`config.mk`:
```
export PLATFORM = ihp-sg13g2
export DESIGN_NAME = mc_mem_scheduler
export DESIGN_NICKNAME = d
export VERILOG_FILES = /design/src/rtl/mc_pkg.sv /design/src/rtl/mc_win_addr_gen.sv /design/src/rtl/mc_mem_scheduler.sv
export SDC_FILE = /design/constraint.sdc
export NUM_CORES = 1
export LEC_CHECK = 0
export ABC_AREA = 1
export BUFFER_PORTS_ARGS = -buffer_cell sg13g2_buf_2
export CORE_ASPECT_RATIO = 0.6
export CORE_UTILIZATION = 50
export DETAILED_ROUTE_END_ITERATION = 10
export PLACE_DENSITY = 0.82
export REMOVE_ABC_BUFFERS = 1
export SYNTH_ARGS = -nofsm -noshare
export SYNTH_HDL_FRONTEND = slang
export SYNTH_SLANG_ARGS = --single-unit
```
`constraint.sdc`:
```
create_clock -name clk -period 3.5 [get_ports clk]
set_input_delay 0.175 -clock clk [delete_from_list [all_inputs] [get_ports clk]]
set_output_delay 0.175 -clock clk [all_outputs]
set_load 0.01 [all_outputs]
```
`src/rtl/mc_pkg.sv`:
```
// Shared constants, state/grant enums and window-offset helper for the
// motion-compensation memory scheduler.
package mc_pkg;

   localparam int ROWS     = 5;
   localparam int COLS     = 5;
   localparam int DEPTH    = ROWS * COLS;
   localparam int DW       = 8;
   localparam int AW       = 8;
   localparam int WIN_SIZE = 9;
   localparam int IDX_W    = 4;

   typedef enum logic [1:0] {
      IDLE,
      RUN,
      DRAIN
   } state_e;

   typedef enum logic {
      READ,
      WRITE
   } grant_e;

   typedef struct packed {
      logic signed [1:0] row;
      logic signed [1:0] col;
   } win_off_t;

   // Row-major 3x3 position -> (row, col) offset in {-1, 0, +1}.
   function automatic win_off_t win_offset(input logic [IDX_W-1:0] idx);
      win_off_t   off;
      logic [1:0] r;
      logic [1:0] c;
      r       = 2'(idx / 4'd3);
      c       = 2'(idx % 4'd3);
      off.row = r - 2'd1;
      off.col = c - 2'd1;
      return off;
   endfunction

endpackage

```
`src/rtl/mc_win_addr_gen.sv`:
```
// Holds the centre and position of the active 3x3 window job, and produces
// the SRAM address of the current position plus the centre interior check.
module mc_win_addr_gen
   import mc_pkg::*;
(
   input  logic             clk,
   input  logic             rst_n,
   input  logic             load_i,
   input  logic [AW-1:0]    center_i,
   input  logic             advance_i,
   output logic [AW-1:0]    addr_o,
   output logic [IDX_W-1:0] idx_o,
   output logic             last_o,
   output logic             interior_o
);

   localparam logic [AW-1:0] COLS_A  = AW'(COLS);
   localparam logic [AW-1:0] ROW_MAX = AW'(ROWS - 2);
   localparam logic [AW-1:0] COL_MAX = AW'(COLS - 2);

   logic [AW-1:0]    center_q, center_d;
   logic [IDX_W-1:0] idx_q, idx_d;
   logic [AW-1:0]    cen_row, cen_col;
   win_off_t         off;
   logic signed [AW+1:0] row_term, col_term, sum;

   // A centre on the frame border would make the window wrap into a
   // neighbouring row or fall outside the buffer.
   always_comb begin
      cen_row    = center_i / COLS_A;
      cen_col    = center_i % COLS_A;
      interior_o = (cen_row != '0) && (cen_row <= ROW_MAX) &&
                   (cen_col != '0) && (cen_col <= COL_MAX);
   end

   always_comb begin
      off      = win_offset(idx_q);
      row_term = $signed({{AW{off.row[1]}}, off.row}) * $signed((AW+2)'(COLS));
      col_term = $signed({{AW{off.col[1]}}, off.col});
      sum      = $signed({2'b00, center_q}) + row_term + col_term;
      addr_o   = sum[AW-1:0];
   end

   assign idx_o  = idx_q;
   assign last_o = (idx_q == IDX_W'(WIN_SIZE - 1));

   always_comb begin
      // NOTE: every signal gets a default before any branch, so no path can leave it unassigned and infer a latch.
      center_d = center_q;
      idx_d    = idx_q;
      if (load_i) begin
         center_d = center_i;
         idx_d    = '0;
      end else if (advance_i) begin
         idx_d = idx_q + IDX_W'(1);
      end
   end

   always_ff @(posedge clk) begin
      // NOTE: registers use non-blocking assignments so every flop samples pre-edge values regardless of block order.
      if (!rst_n) begin
         center_q <= '0;
         idx_q    <= '0;
      end else begin
         center_q <= center_d;
         idx_q    <= idx_d;
      end
   end

endmodule

```
`src/rtl/mc_mem_scheduler.sv`:
```
// Single-port pixel SRAM scheduler: arbitrates the circular frame writer
// against 3x3 window-read jobs and returns read data tagged with its index.
module mc_mem_scheduler
   import mc_pkg::*;
(
   input  logic             clk,
   input  logic             rst_n,
   input  logic             wr_valid,
   input  logic [DW-1:0]    wr_data,
   output logic             wr_ready,
   output logic [AW-1:0]    wr_ptr,
   input  logic             win_start,
   input  logic [AW-1:0]    win_center,
   output logic             win_busy,
   output logic             win_err,
   output logic             rd_valid,
   output logic [DW-1:0]    rd_data,
   output logic [IDX_W-1:0] rd_index,
   output logic             win_done,
   output logic             sram_csb,
   output logic             sram_web,
   output logic [AW-1:0]    sram_addr,
   output logic [DW-1:0]    sram_din,
   input  logic [DW-1:0]    sram_dout
);

   state_e           state_q, state_d;
   grant_e           last_grant_q, last_grant_d;
   logic             err_q, err_d;
   logic [AW-1:0]    wr_ptr_q, wr_ptr_d;
   logic             csb_q, csb_d;
   logic             web_q, web_d;
   logic [AW-1:0]    addr_q, addr_d;
   logic [DW-1:0]    din_q, din_d;

   // Read pipeline: stage 1 = access on the SRAM pins, stage 2 = data on sram_dout.
   logic             s1_valid_q, s1_valid_d, s2_valid_q;
   logic [IDX_W-1:0] s1_idx_q, s1_idx_d, s2_idx_q;
   logic             s1_last_q, s1_last_d, s2_last_q;

   logic             rd_req, wr_ok, wr_grant, rd_grant, job_done, gen_load;
   logic [AW-1:0]    gen_addr;
   logic [IDX_W-1:0] gen_idx;
   logic             gen_last, gen_interior;

   mc_win_addr_gen u_addr_gen (
      .clk        (clk),
      .rst_n      (rst_n),
      .load_i     (gen_load),
      .center_i   (win_center),
      .advance_i  (rd_grant),
      .addr_o     (gen_addr),
      .idx_o      (gen_idx),
      .last_o     (gen_last),
      .interior_o (gen_interior)
   );

   // The writer yields to a pending read only when it won the previous
   // contested cycle, giving strict alternation under contention.
   always_comb begin
      rd_req   = (state_q == RUN);
      wr_ok    = !rd_req || (last_grant_q == READ);
      wr_grant = wr_valid && wr_ok;
      rd_grant = rd_req && !wr_grant;
      job_done = s2_valid_q && s2_last_q;
   end

   always_comb begin
      state_d      = state_q;
      last_grant_d = last_grant_q;
      err_d        = 1'b0;
      gen_load     = 1'b0;

      unique case (state_q)
         IDLE: begin
            if (win_start) begin
               if (gen_interior) begin
                  state_d  = RUN;
                  gen_load = 1'b1;
               end else begin
                  err_d = 1'b1;
               end
            end
         end
         RUN:     if (rd_grant && gen_last) state_d = DRAIN;
         DRAIN:   if (job_done) state_d = IDLE;
         default: state_d = IDLE;
      endcase

      if (wr_valid && rd_req) last_grant_d = wr_grant ? WRITE : READ;
   end

   always_comb begin
      csb_d      = 1'b1;
      web_d      = 1'b1;
      addr_d     = addr_q;
      din_d      = din_q;
      wr_ptr_d   = wr_ptr_q;
      s1_valid_d = rd_grant;
      s1_idx_d   = rd_grant ? gen_idx : '0;
      s1_last_d  = rd_grant && gen_last;

      if (wr_grant) begin
         csb_d    = 1'b0;
         web_d    = 1'b0;
         addr_d   = wr_ptr_q;
         din_d    = wr_data;
         wr_ptr_d = (wr_ptr_q == AW'(DEPTH - 1)) ? '0 : wr_ptr_q + AW'(1);
      end else if (rd_grant) begin
         csb_d  = 1'b0;
         addr_d = gen_addr;
      end
   end

   always_ff @(posedge clk) begin
      if (!rst_n) begin
         state_q      <= IDLE;
         last_grant_q <= READ;
         err_q        <= 1'b0;
         wr_ptr_q     <= '0;
         csb_q        <= 1'b1;
         web_q        <= 1'b1;
         addr_q       <= '0;
         din_q        <= '0;
         s1_valid_q   <= 1'b0;
         s1_idx_q     <= '0;
         s1_last_q    <= 1'b0;
         s2_valid_q   <= 1'b0;
         s2_idx_q     <= '0;
         s2_last_q    <= 1'b0;
      end else begin
         state_q      <= state_d;
         last_grant_q <= last_grant_d;
         err_q        <= err_d;
         wr_ptr_q     <= wr_ptr_d;
         csb_q        <= csb_d;
         web_q        <= web_d;
         addr_q       <= addr_d;
         din_q        <= din_d;
         s1_valid_q   <= s1_valid_d;
         s1_idx_q     <= s1_idx_d;
         s1_last_q    <= s1_last_d;
         s2_valid_q   <= s1_valid_q;
         s2_idx_q     <= s1_idx_q;
         s2_last_q    <= s1_last_q;
      end
   end

   assign wr_ready  = wr_ok;
   assign wr_ptr    = wr_ptr_q;
   assign win_busy  = (state_q != IDLE);
   assign win_err   = err_q;
   assign rd_valid  = s2_valid_q;
   assign rd_index  = s2_idx_q;
   assign rd_data   = s2_valid_q ? sram_dout : '0;
   assign win_done  = job_done;
   assign sram_csb  = csb_q;
   assign sram_web  = web_q;
   assign sram_addr = addr_q;
   assign sram_din  = din_q;

endmodule

```
==> results of run 1 <==
==> how the worst max path moves through the flow <==
stage / depth (start not counted) / from / to
4_1_cts: 22 / u_addr_gen.idx_o[3] / sram_addr[7]
6_report: 22 / u_addr_gen.idx_o[3] / sram_addr[7]
5_1_grt: 20 / u_addr_gen.idx_o[0] / sram_addr[7]
3_5_place_dp: 23 / win_center[4] / u_addr_gen.idx_o[3]
2_1_floorplan: 11 / state_q[0] / u_addr_gen.idx_o[3]
3_3_place_gp: 23 / win_center[4] / u_addr_gen.idx_o[3]
==> cell families (layout without fill, tap and decap cells) <==
family | after synthesis | after routing
simple gates | 196 | 196
buf+inv | 74 | 158
compound gates | 68 | 68
flops | 54 | 54
xor+xnor | 15 | 15
other cells | 1 | 54
==> worst register-to-register path: stages (launching register included) <==
cell and delay [ns]:
dfrbpq_1 0.22, inv_4 0.05, nor2_2 0.12, nand2_2 0.08
nand2_2 0.05, inv_2 0.03, nand2_2 0.07, nand2_2 0.11
nand2_1 0.07, nand3_1 0.15, o21ai_1 0.20, nand2_1 0.08
nand2_1 0.06, nand2_1 0.07, nand2_2 0.05, nand2_2 0.05
nand2_2 0.05, nand2_2 0.05, nand2_1 0.04, nand2b_1 0.06
nand3_1 0.05, nand2_2 0.05, a21oi_2 0.06
==> final cells by class <==
type / instances / area (sq um) / area share [%]
sequential: 54 / 2645 / 39.11
multi-input combinational: 279 / 2488 / 36.78
timing repair buffer: 84 / 736.6 / 10.89
tie: 54 / 391.9 / 5.794
clock inverter: 2 / 10.89 / 0.1609
clock buffer: 9 / 130.6 / 1.931
inverter: 63 / 361.1 / 5.338
==> registers in the layout (all words and copies together) (netlist names), 2 cells and up <==
signal,count
sram_addr,8
u_addr_gen.center_q,8
wr_ptr,8
s1_idx_q,4
rd_index,4
sram_din,8
u_addr_gen.idx_o,4
state_q,2
==> where the power goes <==
| group | internal, uW | switching (uW) |
|---|---|---|
| Sequential | 853 | 7.10 |
| Clock | 96.5 | 124 |
| Combinational | 50.2 | 82.1 |
| Total | 1000 | 213 |
==> routing by layer <==
layer | GRT usage [%] | part of all wire, % | vias up
Metal1 | - | - | 1545
Metal2 | 16.02 | 49 | 1209
Metal3 | 12.14 | 48 | 59
Metal4 | 0 | 3.2 | 4
Metal5 | 0 | 0.32 | -
==> cells in the mapped netlist <==
master    number
dfrbpq_1      54
nand4_1        6
nor2_2         3
a21o_1         2
inv_4          2
o21ai_1       27
nor2b_1        9
inv_2          4
nand2b_1       8
nor3_1        14
nor2_1        32
nor3_2         2
and3_1         1
nor4_1         1
a21oi_2        1
and2_1         1
nand2_2       16
buf_8          1
inv_1         57
tiehi          1
nand2_1       86
buf_1         10
nand3b_1       3
xnor2_1       11
a21oi_1       38
nand3_1       14
xor2_1         4
==> metrics by stage <==
step                      setup WS (ns)  cells  cell area (sq um)
after detailed placement          1.396    534               6623
after floorplan                   1.720    450               5886
final                             1.574    545               6764
after global routing              1.346    545               6764
after global placement            1.580    534               6623
after CTS                         1.567    545               6764
==> reports/qor.txt, run 1 <==
most frequent CP cell - nand2_2
Max VDD drop - 2122 uV
largest net degree at the start of global routing - 9
number of global-route vias before repair - 2911
CTS Root Cell - buf_4
final-layout fill cell count - 607
Die ar. - 20070 sq um
core area - 10820 sq um
initial core utilization - 51.73%
DR WL Metal4 - 327 um
relative slew slack - 85.42%
net count reported at finish - 573
reg-to-reg slack, setup - 1.57 ns
Setup Viol. Count Final - 0
Synth top area share - 47.26%
FF+latch count, synth - 54
DR vias - 2817
drt drc - 0
Sink Count - 54
1st-iter DRT viols - 131
Worst-Margin Slew - 0.3657 ns
total power - 1213 uW
endpoint class of the critical path - flip-flop
fin. max-slew vios - 0
Min Hold Slack - 0.1270 ns
Crit Path Max Fanout - 6
CP required - 3.60 ns
Synth area leaders - dfrbpq_1 (47%), nand2_1 (11%), a21oi_1 (6.2%), inv_1 (5.5%), o21ai_1 (4.4%)
fmax - 519.3 MHz
Site Rows - 21
wl on Metal2 - 4925 um
GRT Total Usage - 6.957%
hold path endpoint - rd_index[1]
Routed Antenna Nets - 0
CTS tree - built
status - finished, final reports clean
leakage - 0.2776 uW
RSZ-0062 raised after global routing - false
Clock Tree Buf Depth - 2
kind of critical path - reg -> reg
Final period util - 55.02%
CP Data Arrival Time - 2.03 ns
clk_skew - 0.005950 ns
synthesis-to-layout area growth - 20.84%
# IOs - 71
most common library cell in the layout ignoring fill and taps - nand2_1
gpl congestion - 0.4755
Top delay family on crit path - simple AND/OR/NAND/NOR gates
Worst Hold Depth - 3
aggregate routed wire length - 10100 um
Netlist cell types - 27
final core occ - 62.51%
most frequent cells in the layout - nand2_1 (86), buf_2 (70), inv_1 (59), dfrbpq_1 (54), tiehi (54)
global-route wire length before repair - 16580 um
maxcap violations - 0
# diodes - 0
Avg Cell Area, Syn - 13.72 sq um
Post-CTS Repair Setup Buffers - 0
Critical R2R Capture - sram_addr[7]
Synth Cell Area - 5597 sq um
I/O Buffers - 70
Hold-fix buffers, CTS - 0
CP bufs+invs - 2
Final min period - 1.926 ns
WL Metal3 - 4814 um
total CTS buffers - 9
clock latency on the worst-skew pair - 0.23 ns
DIE WIDTH - 171.6 um
Post-DP HPWL - 8491 um
initial antenna violation count - 0
Clk pin slew, worst setup/hold paths - 0.05 ns
yosys warns - 1
fraction of layout cells with a size suffix above 1 - 19.63%
Die Ht - 117.0 um
crit-path cells - inv_4 > nor2_2 > nand2_2 > nand2_2 > inv_2 > nand2_2 > nand2_2 > nand2_1 > nand3_1 > o21ai_1 > nand2_1 > nand2_1 > nand2_1 > nand2_2 > nand2_2 > nand2_2 > nand2_2 > nand2_1 > nand2b_1 > nand3_1 > nand2_2 > a21oi_2
post-synthesis sequential area ratio - 47.26%
post-synth top area cell - dfrbpq_1
Worst Reg-to-Reg Cells - 22
grt total ovfl - 0
compound-cell area share of the yosys netlist - 11.25%
post-synthesis xor/xnor area fraction - 3.890%
Via-to-Cell Ratio - 5.169
setup TNS - 0 ns
Simple-Gate Fraction of Synth Area - 29.30%
post-synthesis cell count - 408
# Taps - 0
WL/cell - 18.53 um
Final Hold Violating Endpoints - 0
Hold WC Path Type - in -> reg
slowest stage delay, CP - 0.22 ns
H-tree Lvls - 3
mux contribution to synthesized area - 0%
DRT Pass-1 Iters - 4
Setup crit start kind - flip-flop
hold path start - rst_n
Critical-path top delay cell - dfrbpq_1
Power Dens Cells - 179.4 nW/um^2
max-fanout violation count - 0
reg2reg start - u_addr_gen.idx_o[3]
Post-CTS Resized - 0
main combinational cell family by area after synthesis - simple AND/OR/NAND/NOR gates
Note: power is estimated with default switching activity, not from simulation.
==> inputs of run 2 (changes only) <==
--- a/config.mk
+++ b/config.mk
@@ -10,7 +10,7 @@
 export CORE_ASPECT_RATIO = 0.6
 export CORE_UTILIZATION = 50
 export DETAILED_ROUTE_END_ITERATION = 10
-export PLACE_DENSITY = 0.82
+export PLACE_DENSITY = 0.85
 export REMOVE_ABC_BUFFERS = 1
 export SYNTH_ARGS = -nofsm -noshare
 export SYNTH_HDL_FRONTEND = slang
==> constraint.sdc (replaced) <==
create_clock -name clk -period 1.75 [get_ports clk]
set_input_delay 0.0875 -clock clk [delete_from_list [all_inputs] [get_ports clk]]
set_output_delay 0.0875 -clock clk [all_outputs]
set_load 0.01 [all_outputs]
==> reports/qor.txt, run 2 (same netlist as run 1, synthesis figures left out) <==
Critical-path top delay cell - nand3_1 (was dfrbpq_1)
Final period util - 102.8%
most frequent CP cell - nand2_2 (unchanged)
kind of critical path - in -> reg (was reg -> reg)
DIE WIDTH - 171.6 um (unchanged)
I/O Buffers - 70 (unchanged)
Finished Layout Cells - 577 (was 545)
Setup Viol. Count Final - 10 (was 0)
failing checks - setup timing
1st-iter DRT viols - 171 (was 131)
global-route wire length before repair - 16670 um (was 16580 um)
leakage - 0.2662 uW (was 0.2776 uW)
gpl congestion - 0.4808 (was 0.4755)
core area - 10820 sq um (unchanged)
Sink Count - 54 (unchanged)
fmax - 555.8 MHz
Site Rows - 21 (unchanged)
status - complete, but fails checks (was finished, final reports clean)
synthesis-to-layout area growth - 27.59% (was 20.84%)
H-tree Lvls - 3 (unchanged)
fraction of layout cells with a size suffix above 1 - 24.26% (was 19.63%)
# Taps - 0 (unchanged)
Hold-fix buffers, CTS - 0 (unchanged)
RSZ-0062 raised after global routing - true (was false)
setup ws final - -0.04923 ns (was 1.574 ns)
Final Hold Violating Endpoints - 0 (unchanged)
CP Data Arrival Time - 1.92 ns (was 2.03 ns)
Hold WC Path Type - in -> reg (unchanged)
maxcap violations - 0 (unchanged)
Clock Tree Buf Depth - 2 (unchanged)
setup TNS - -0.2391 ns (was 0 ns)
clk_skew - 0.009378 ns (was 0.005950 ns)
net count reported at finish - 605 (was 573)
final-layout fill cell count - 554 (was 607)
initial core utilization - 51.73% (unchanged)
DRT Pass-1 Iters - 4 (unchanged)
GRT Total Usage - 7.006% (was 6.957%)
aggregate routed wire length - 11140 um (was 10100 um)
slowest stage delay, CP - 0.13 ns (was 0.22 ns)
Top delay family on crit path - simple AND/OR/NAND/NOR gates (unchanged)
Die Ht - 117.0 um (unchanged)
CTS Root Cell - buf_4 (unchanged)
drt drc - 0 (unchanged)
clock latency on the worst-skew pair - 0.24 ns (was 0.23 ns)
relative slew slack - 87.75% (was 85.42%)
Power Dens Cells - 348.3 nW/um^2 (was 179.4 nW/um^2)
grt total ovfl - 0 (unchanged)
number of global-route vias before repair - 2873 (was 2911)
placed cell count - 547 (was 534)
Via-to-Cell Ratio - 5.236 (was 5.169)
Clk pin slew, worst setup/hold paths - 0.05 ns (about the same)
fin. max-slew vios - 0 (unchanged)
DR vias - 3021 (was 2817)
# diodes - 0 (unchanged)
WL/cell - 19.31 um (was 18.53 um)
CP bufs+invs - 11 (was 2)
Die ar. - 20070 sq um (unchanged)
CTS tree - built (unchanged)
Max VDD drop - 8028 uV (was 2122 uV)
Final min period - 1.799 ns
Worst-Margin Slew - 0.3071 ns (was 0.3657 ns)
Crit Path Max Fanout - 3 (was 6)
Setup crit start kind - primary input (was flip-flop)
CP required - 1.87 ns (was 3.60 ns)
# IOs - 71 (unchanged)
initial antenna violation count - 0 (unchanged)
Routed Antenna Nets - 0 (unchanged)
total CTS buffers - 9 (unchanged)
largest net degree at the start of global routing - 9 (unchanged)
Post-DP HPWL - 8654 um (was 8491 um)
endpoint class of the critical path - flip-flop (unchanged)
most frequent cells in the layout - nand2_1 (71), buf_2 (71), inv_1 (58), tiehi (54), dfrbpq_1 (51) (was nand2_1 (86), buf_2 (70), inv_1 (59), dfrbpq_1 (54), tiehi (54))
max-fanout violation count - 0 (unchanged)
[run 2: changes by cell type in the layout (fill, tap and decap cells not counted), moves of 3 or more]
cell / before / now
a21oi_1: 38 / 34
dfrbpq_2: 0 / 3
nor2_2: 3 / 8
a21oi_2: 1 / 5
buf_1: 14 / 43
nand2_1: 86 / 71
nand2_2: 16 / 31
dfrbpq_1: 54 / 51
nor2_1: 32 / 27
[run 2: power by group]
part | internal, uW | switching (uW)
sequential | 1710 | 14.3
combinational | 125 | 192
clock | 193 | 256
total | 2020 | 463
[run 2: layout make-up]
type / instances / area [sq um] / area share, %
clock inverters: 2 / 10.89 / 0.1524
flip-flops and latches: 54 / 2651 / 37.12
multi-input cells: 279 / 2591 / 36.28
inverters: 63 / 362.9 / 5.081
repair buffers: 116 / 1003 / 14.05
clock buffers: 9 / 130.6 / 1.829
tie cells: 54 / 391.9 / 5.488
[run 2: worst paths after layout]
check | start | depth (start not counted) | slack (ns) | to
worst min register to register | s1_idx_q[0] | 2 | 0.26 | rd_index[0]
worst min-delay path | rst_n | 3 | 0.05 | sram_addr[2]
worst max register to register | u_addr_gen.idx_o[3] | 22 | 0.04 | sram_addr[7]
worst max-delay path | win_center[4] | 26 | -0.05 | u_addr_gen.center_q[7]
[run 2: per-stage QoR]
| step | utilization (%) | setup slack (ns) | power [uW] | cell area (sq um) | hold WS [ns] |
|---|---|---|---|---|---|
| floorplan | - | -0.02982 | 1907 | 5886 | 0.1565 |
| global placement | 62.07 | 0.05905 | 2003 | 6717 | 0.2430 |
| detailed placement | 62.07 | -0.1594 | 2017 | 6717 | 0.2442 |
| CTS | 63.38 | 0.03219 | 2465 | 6858 | 0.04282 |
| global route | 66.00 | -0.1397 | 2583 | 7141 | 0.03807 |
| finish | 66.00 | -0.04923 | 2487 | 7141 | 0.05102 |
[run 2: worst register-to-register path, stage by stage, from the launching register on]
cell	delay [ns]
dfrbpq_2	0.21
inv_4	0.04
nor2_2	0.13
nand2_2	0.08
nand2_2	0.05
inv_2	0.03
nand2_2	0.05
nand2_2	0.07
nand2_1	0.06
nand3_1	0.09
o21ai_1	0.14
nand2_1	0.09
nand2_2	0.05
nand2_2	0.05
nand2_2	0.04
nand2_2	0.05
nand2_2	0.04
nand2_2	0.06
nand2_2	0.04
nand2b_1	0.06
nand3_1	0.05
nand2_2	0.06
a21oi_2	0.06
[run 2: layer usage]
metal	vias up	GRT usage (%)	part of all wire, %	routed length [um]
Metal3	107	11.87	45	5020
Metal2	1304	16.57	50	5554
Metal4	2	0	4.9	544
Metal5	-	0	0.20	22
Metal1	1608	-	-	-
[run 2: what timing repair did]
action	CTS	global route
endpoints found under the hold margin	0	0
setup buffers	0	20
endpoints found under the setup margin	0	16
gates resized for setup	0	33
==> inputs of run 3 (changes only) <==
--- a/config.mk
+++ b/config.mk
@@ -10,6 +10,7 @@
 export CORE_ASPECT_RATIO = 0.6
 export CORE_UTILIZATION = 50
 export DETAILED_ROUTE_END_ITERATION = 10
+export HOLD_SLACK_MARGIN = 0.15
 export PLACE_DENSITY = 0.85
 export REMOVE_ABC_BUFFERS = 1
 export SYNTH_ARGS = -nofsm -noshare
==> reports/qor.txt, run 3 (same netlist as run 1, synthesis figures left out) <==
status - finished, final reports clean (was complete, but fails checks)
grt total ovfl - 0 (unchanged)
1st-iter DRT viols - 137 (was 171)
switch share - 18.51% (was 18.60%)
gpl congestion - 0.4808 (unchanged)
most frequent CP cell - nand2_2 (unchanged)
clk_skew - 0.008111 ns (was 0.009378 ns)
Die Ht - 117.0 um (unchanged)
Crit Path Max Fanout - 6 (was 3)
core area - 10820 sq um (unchanged)
hold path start - win_center[0] (was rst_n)
Worst Hold Depth - 5 (was 3)
Hold WC Path Type - in -> reg (unchanged)
pre-CTS WS - -0.1594 ns (unchanged)
setup ws final - 0.03445 ns (was -0.04923 ns)
global-route wire length before repair - 17330 um (was 16670 um)
drt drc - 0 (unchanged)
CP required - 1.86 ns (was 1.87 ns)
RSZ-0062 raised after global routing - true (unchanged)
Setup Viol. Count Final - 0 (was 10)
net count reported at finish - 613 (was 605)
DIE WIDTH - 171.6 um (unchanged)
leakage - 0.2595 uW (was 0.2662 uW)
CTS tree - built (unchanged)
Worst-Margin Slew - 0.2915 ns (was 0.3071 ns)
sequential power share - 68.9% (was 69.2%)
clock latency on the worst-skew pair - 0.24 ns (about the same)
most frequent cells in the layout - nand2_1 (74), buf_2 (72), inv_1 (58), tiehi (54), dfrbpq_1 (51) (was nand2_1 (71), buf_2 (71), inv_1 (58), tiehi (54), dfrbpq_1 (51))
Die ar. - 20070 sq um (unchanged)
Power Dens Cells - 342.8 nW/um^2 (was 348.3 nW/um^2)
crit-path cells - inv_4 > nor2_2 > nand2_2 > nand2_2 > inv_2 > nand2_2 > nand2_2 > nand2_1 > nand3_1 > o21ai_1 > nand2_1 > nand2_2 > nand2_2 > nand2_2 > nand2_2 > nand2_2 > nand2_2 > nand2_2 > nand2b_1 > nand3_1 > nand2_2 > a21oi_2
synthesis-to-layout area growth - 30.21% (was 27.59%)
Site Rows - 21 (unchanged)
Switching Power - 462.4 uW (was 462.7 uW)
initial antenna violation count - 0 (unchanged)
Setup crit start kind - flip-flop (was primary input)
largest net degree at the start of global routing - 9 (unchanged)
Final Hold Violating Endpoints - 0 (unchanged)
reg-to-reg slack, setup - 0.03 ns (was 0.04 ns)
Final period util - 98.03% (was 102.8%)
aggregate routed wire length - 11200 um (was 11140 um)
maxcap violations - 0 (unchanged)
relative slew slack - 88.37% (was 87.75%)
CP Data Arrival Time - 1.83 ns (was 1.92 ns)
most common library cell in the layout ignoring fill and taps - nand2_1
Finished Layout Cells - 585 (was 577)
Clock Tree Buf Depth - 2 (unchanged)
CTS Root Cell - buf_4 (unchanged)
GR Util Metal4 - 0% (unchanged)
Metal3 usage - 12.12% (was 11.87%)
# Taps - 0 (unchanged)
total CTS buffers - 9 (unchanged)
slowest stage delay, CP - 0.21 ns (was 0.13 ns)
DRT Pass-1 Iters - 4 (unchanged)
Critical R2R Capture - sram_addr[7] (unchanged)
max-fanout violation count - 0 (unchanged)
Final min period - 1.716 ns (was 1.799 ns)
final core occ - 67.35% (was 66.00%)
H-tree Lvls - 3 (unchanged)
Post-DP HPWL - 8654 um (unchanged)
DR vias - 3037 (was 3021)
# diodes - 0 (unchanged)
Critical-path top delay cell - dfrbpq_2 (was nand3_1)
Levels on crit path - 22 (was 26)
Routed Antenna Nets - 0 (unchanged)
Clk pin slew, worst setup/hold paths - 0.05 ns (about the same)
GR Layer Usage Metal2 - 17.67% (was 16.57%)
kind of critical path - reg -> reg (was in -> reg)
WL/cell - 19.14 um (was 19.31 um)
fraction of layout cells with a size suffix above 1 - 23.59% (was 24.26%)
fin. max-slew vios - 0 (unchanged)
GRT Total Usage - 7.318% (was 7.006%)
Sink Count - 54 (unchanged)
fmax - 582.9 MHz (was 555.8 MHz)
clock power share - 18.1% (about the same)
number of global-route vias before repair - 2919 (was 2873)
reg2reg start - u_addr_gen.idx_o[3] (unchanged)
Worst Reg-to-Reg Cells - 22 (unchanged)
endpoint class of the critical path - flip-flop (unchanged)
# IOs - 71 (unchanged)
Via-to-Cell Ratio - 5.191 (was 5.236)
CP bufs+invs - 2 (was 11)
hold path endpoint - u_addr_gen.center_q[0] (was sram_addr[2])
Top delay family on crit path - simple AND/OR/NAND/NOR gates (unchanged)
total power - 2498 uW (was 2487 uW)
initial core utilization - 51.73% (unchanged)
Comb pwr share - 13.1% (was 12.8%)
Max VDD drop - 8026 uV (was 8028 uV)
Pint - 2036 uW (was 2024 uW)
I/O Buffers - 70 (unchanged)
placed cell count - 547 (unchanged)
busiest grt layer - Metal2 (unchanged)
==> run 3: worst register-to-register path: cells and delay by family (launching register included) <==
kind,cells,stage delay [ns]
AOI/OAI and AO/OA,2,0.20
buffers and inverters,2,0.07
DFF,1,0.21
and+or+nand+nor,18,1.12
==> run 3: power by group through the flow <==
stage          Sequential (uW)  Combinational (uW)  Clock [uW]
2_1_floorplan             1750                 160           0
3_3_place_gp              1740                 260           0
3_5_place_dp              1740                 274           0
4_1_cts                   1720                 292         471
5_1_grt                   1720                 360         515
6_report                  1720                 326         451
==> run 3: stage by stage <==
step | instance area, sq um | setup TNS, ns | hold slack [ns]
final | 7288 | 0 | 0.1778
after CTS | 7071 | 0 | 0.1660
after floorplan | 5886 | -0.02982 | 0.1565
after detailed placement | 6717 | -1.545 | 0.2442
after global routing | 7288 | -0.6794 | 0.1909
after global placement | 6717 | 0 | 0.2430
==> run 3: how the worst max path moves through the flow <==
| stage | end | slack [ns] | start |
|---|---|---|---|
| 3_5_place_dp | u_addr_gen.center_q[3] | -0.16 | win_center[4] |
| 6_report | sram_addr[7] | 0.03 | u_addr_gen.idx_o[3] |
| 3_3_place_gp | u_addr_gen.center_q[1] | 0.06 | win_center[4] |
| 5_1_grt | sram_addr[7] | -0.10 | u_addr_gen.idx_o[3] |
| 2_1_floorplan | u_addr_gen.idx_o[3] | -0.03 | state_q[0] |
| 4_1_cts | sram_addr[7] | 0.03 | u_addr_gen.idx_o[3] |
==> run 3: cell type report <==
| class | count | area, sq um |
|---|---|---|
| Tie cell | 54 | 391.9 |
| Timing Repair Buffer | 124 | 1156 |
| Clock buffer | 9 | 130.6 |
| Fill cell | 550 | 3533 |
| Multi-Input combinational cell | 279 | 2586 |
| Clock inverter | 2 | 10.89 |
| Inverter | 63 | 362.9 |
| Sequential cell | 54 | 2651 |
==> run 3: routing by layer <==
layer | vias to the layer above | part of all wire [%] | wire length [um]
Metal4 | 0 | 3.9 | 438
Metal5 | - | 0 | 0
Metal2 | 1322 | 51 | 5713
Metal1 | 1623 | - | -
Metal3 | 92 | 45 | 5043
==> run 3: repair_timing <==
item                                    CTS  global route
hold endpoints to repair                 19             0
gates resized for setup                   0            30
hold buffers                             13             0
endpoints found under the setup margin    0            17
setup buffers                             0            16
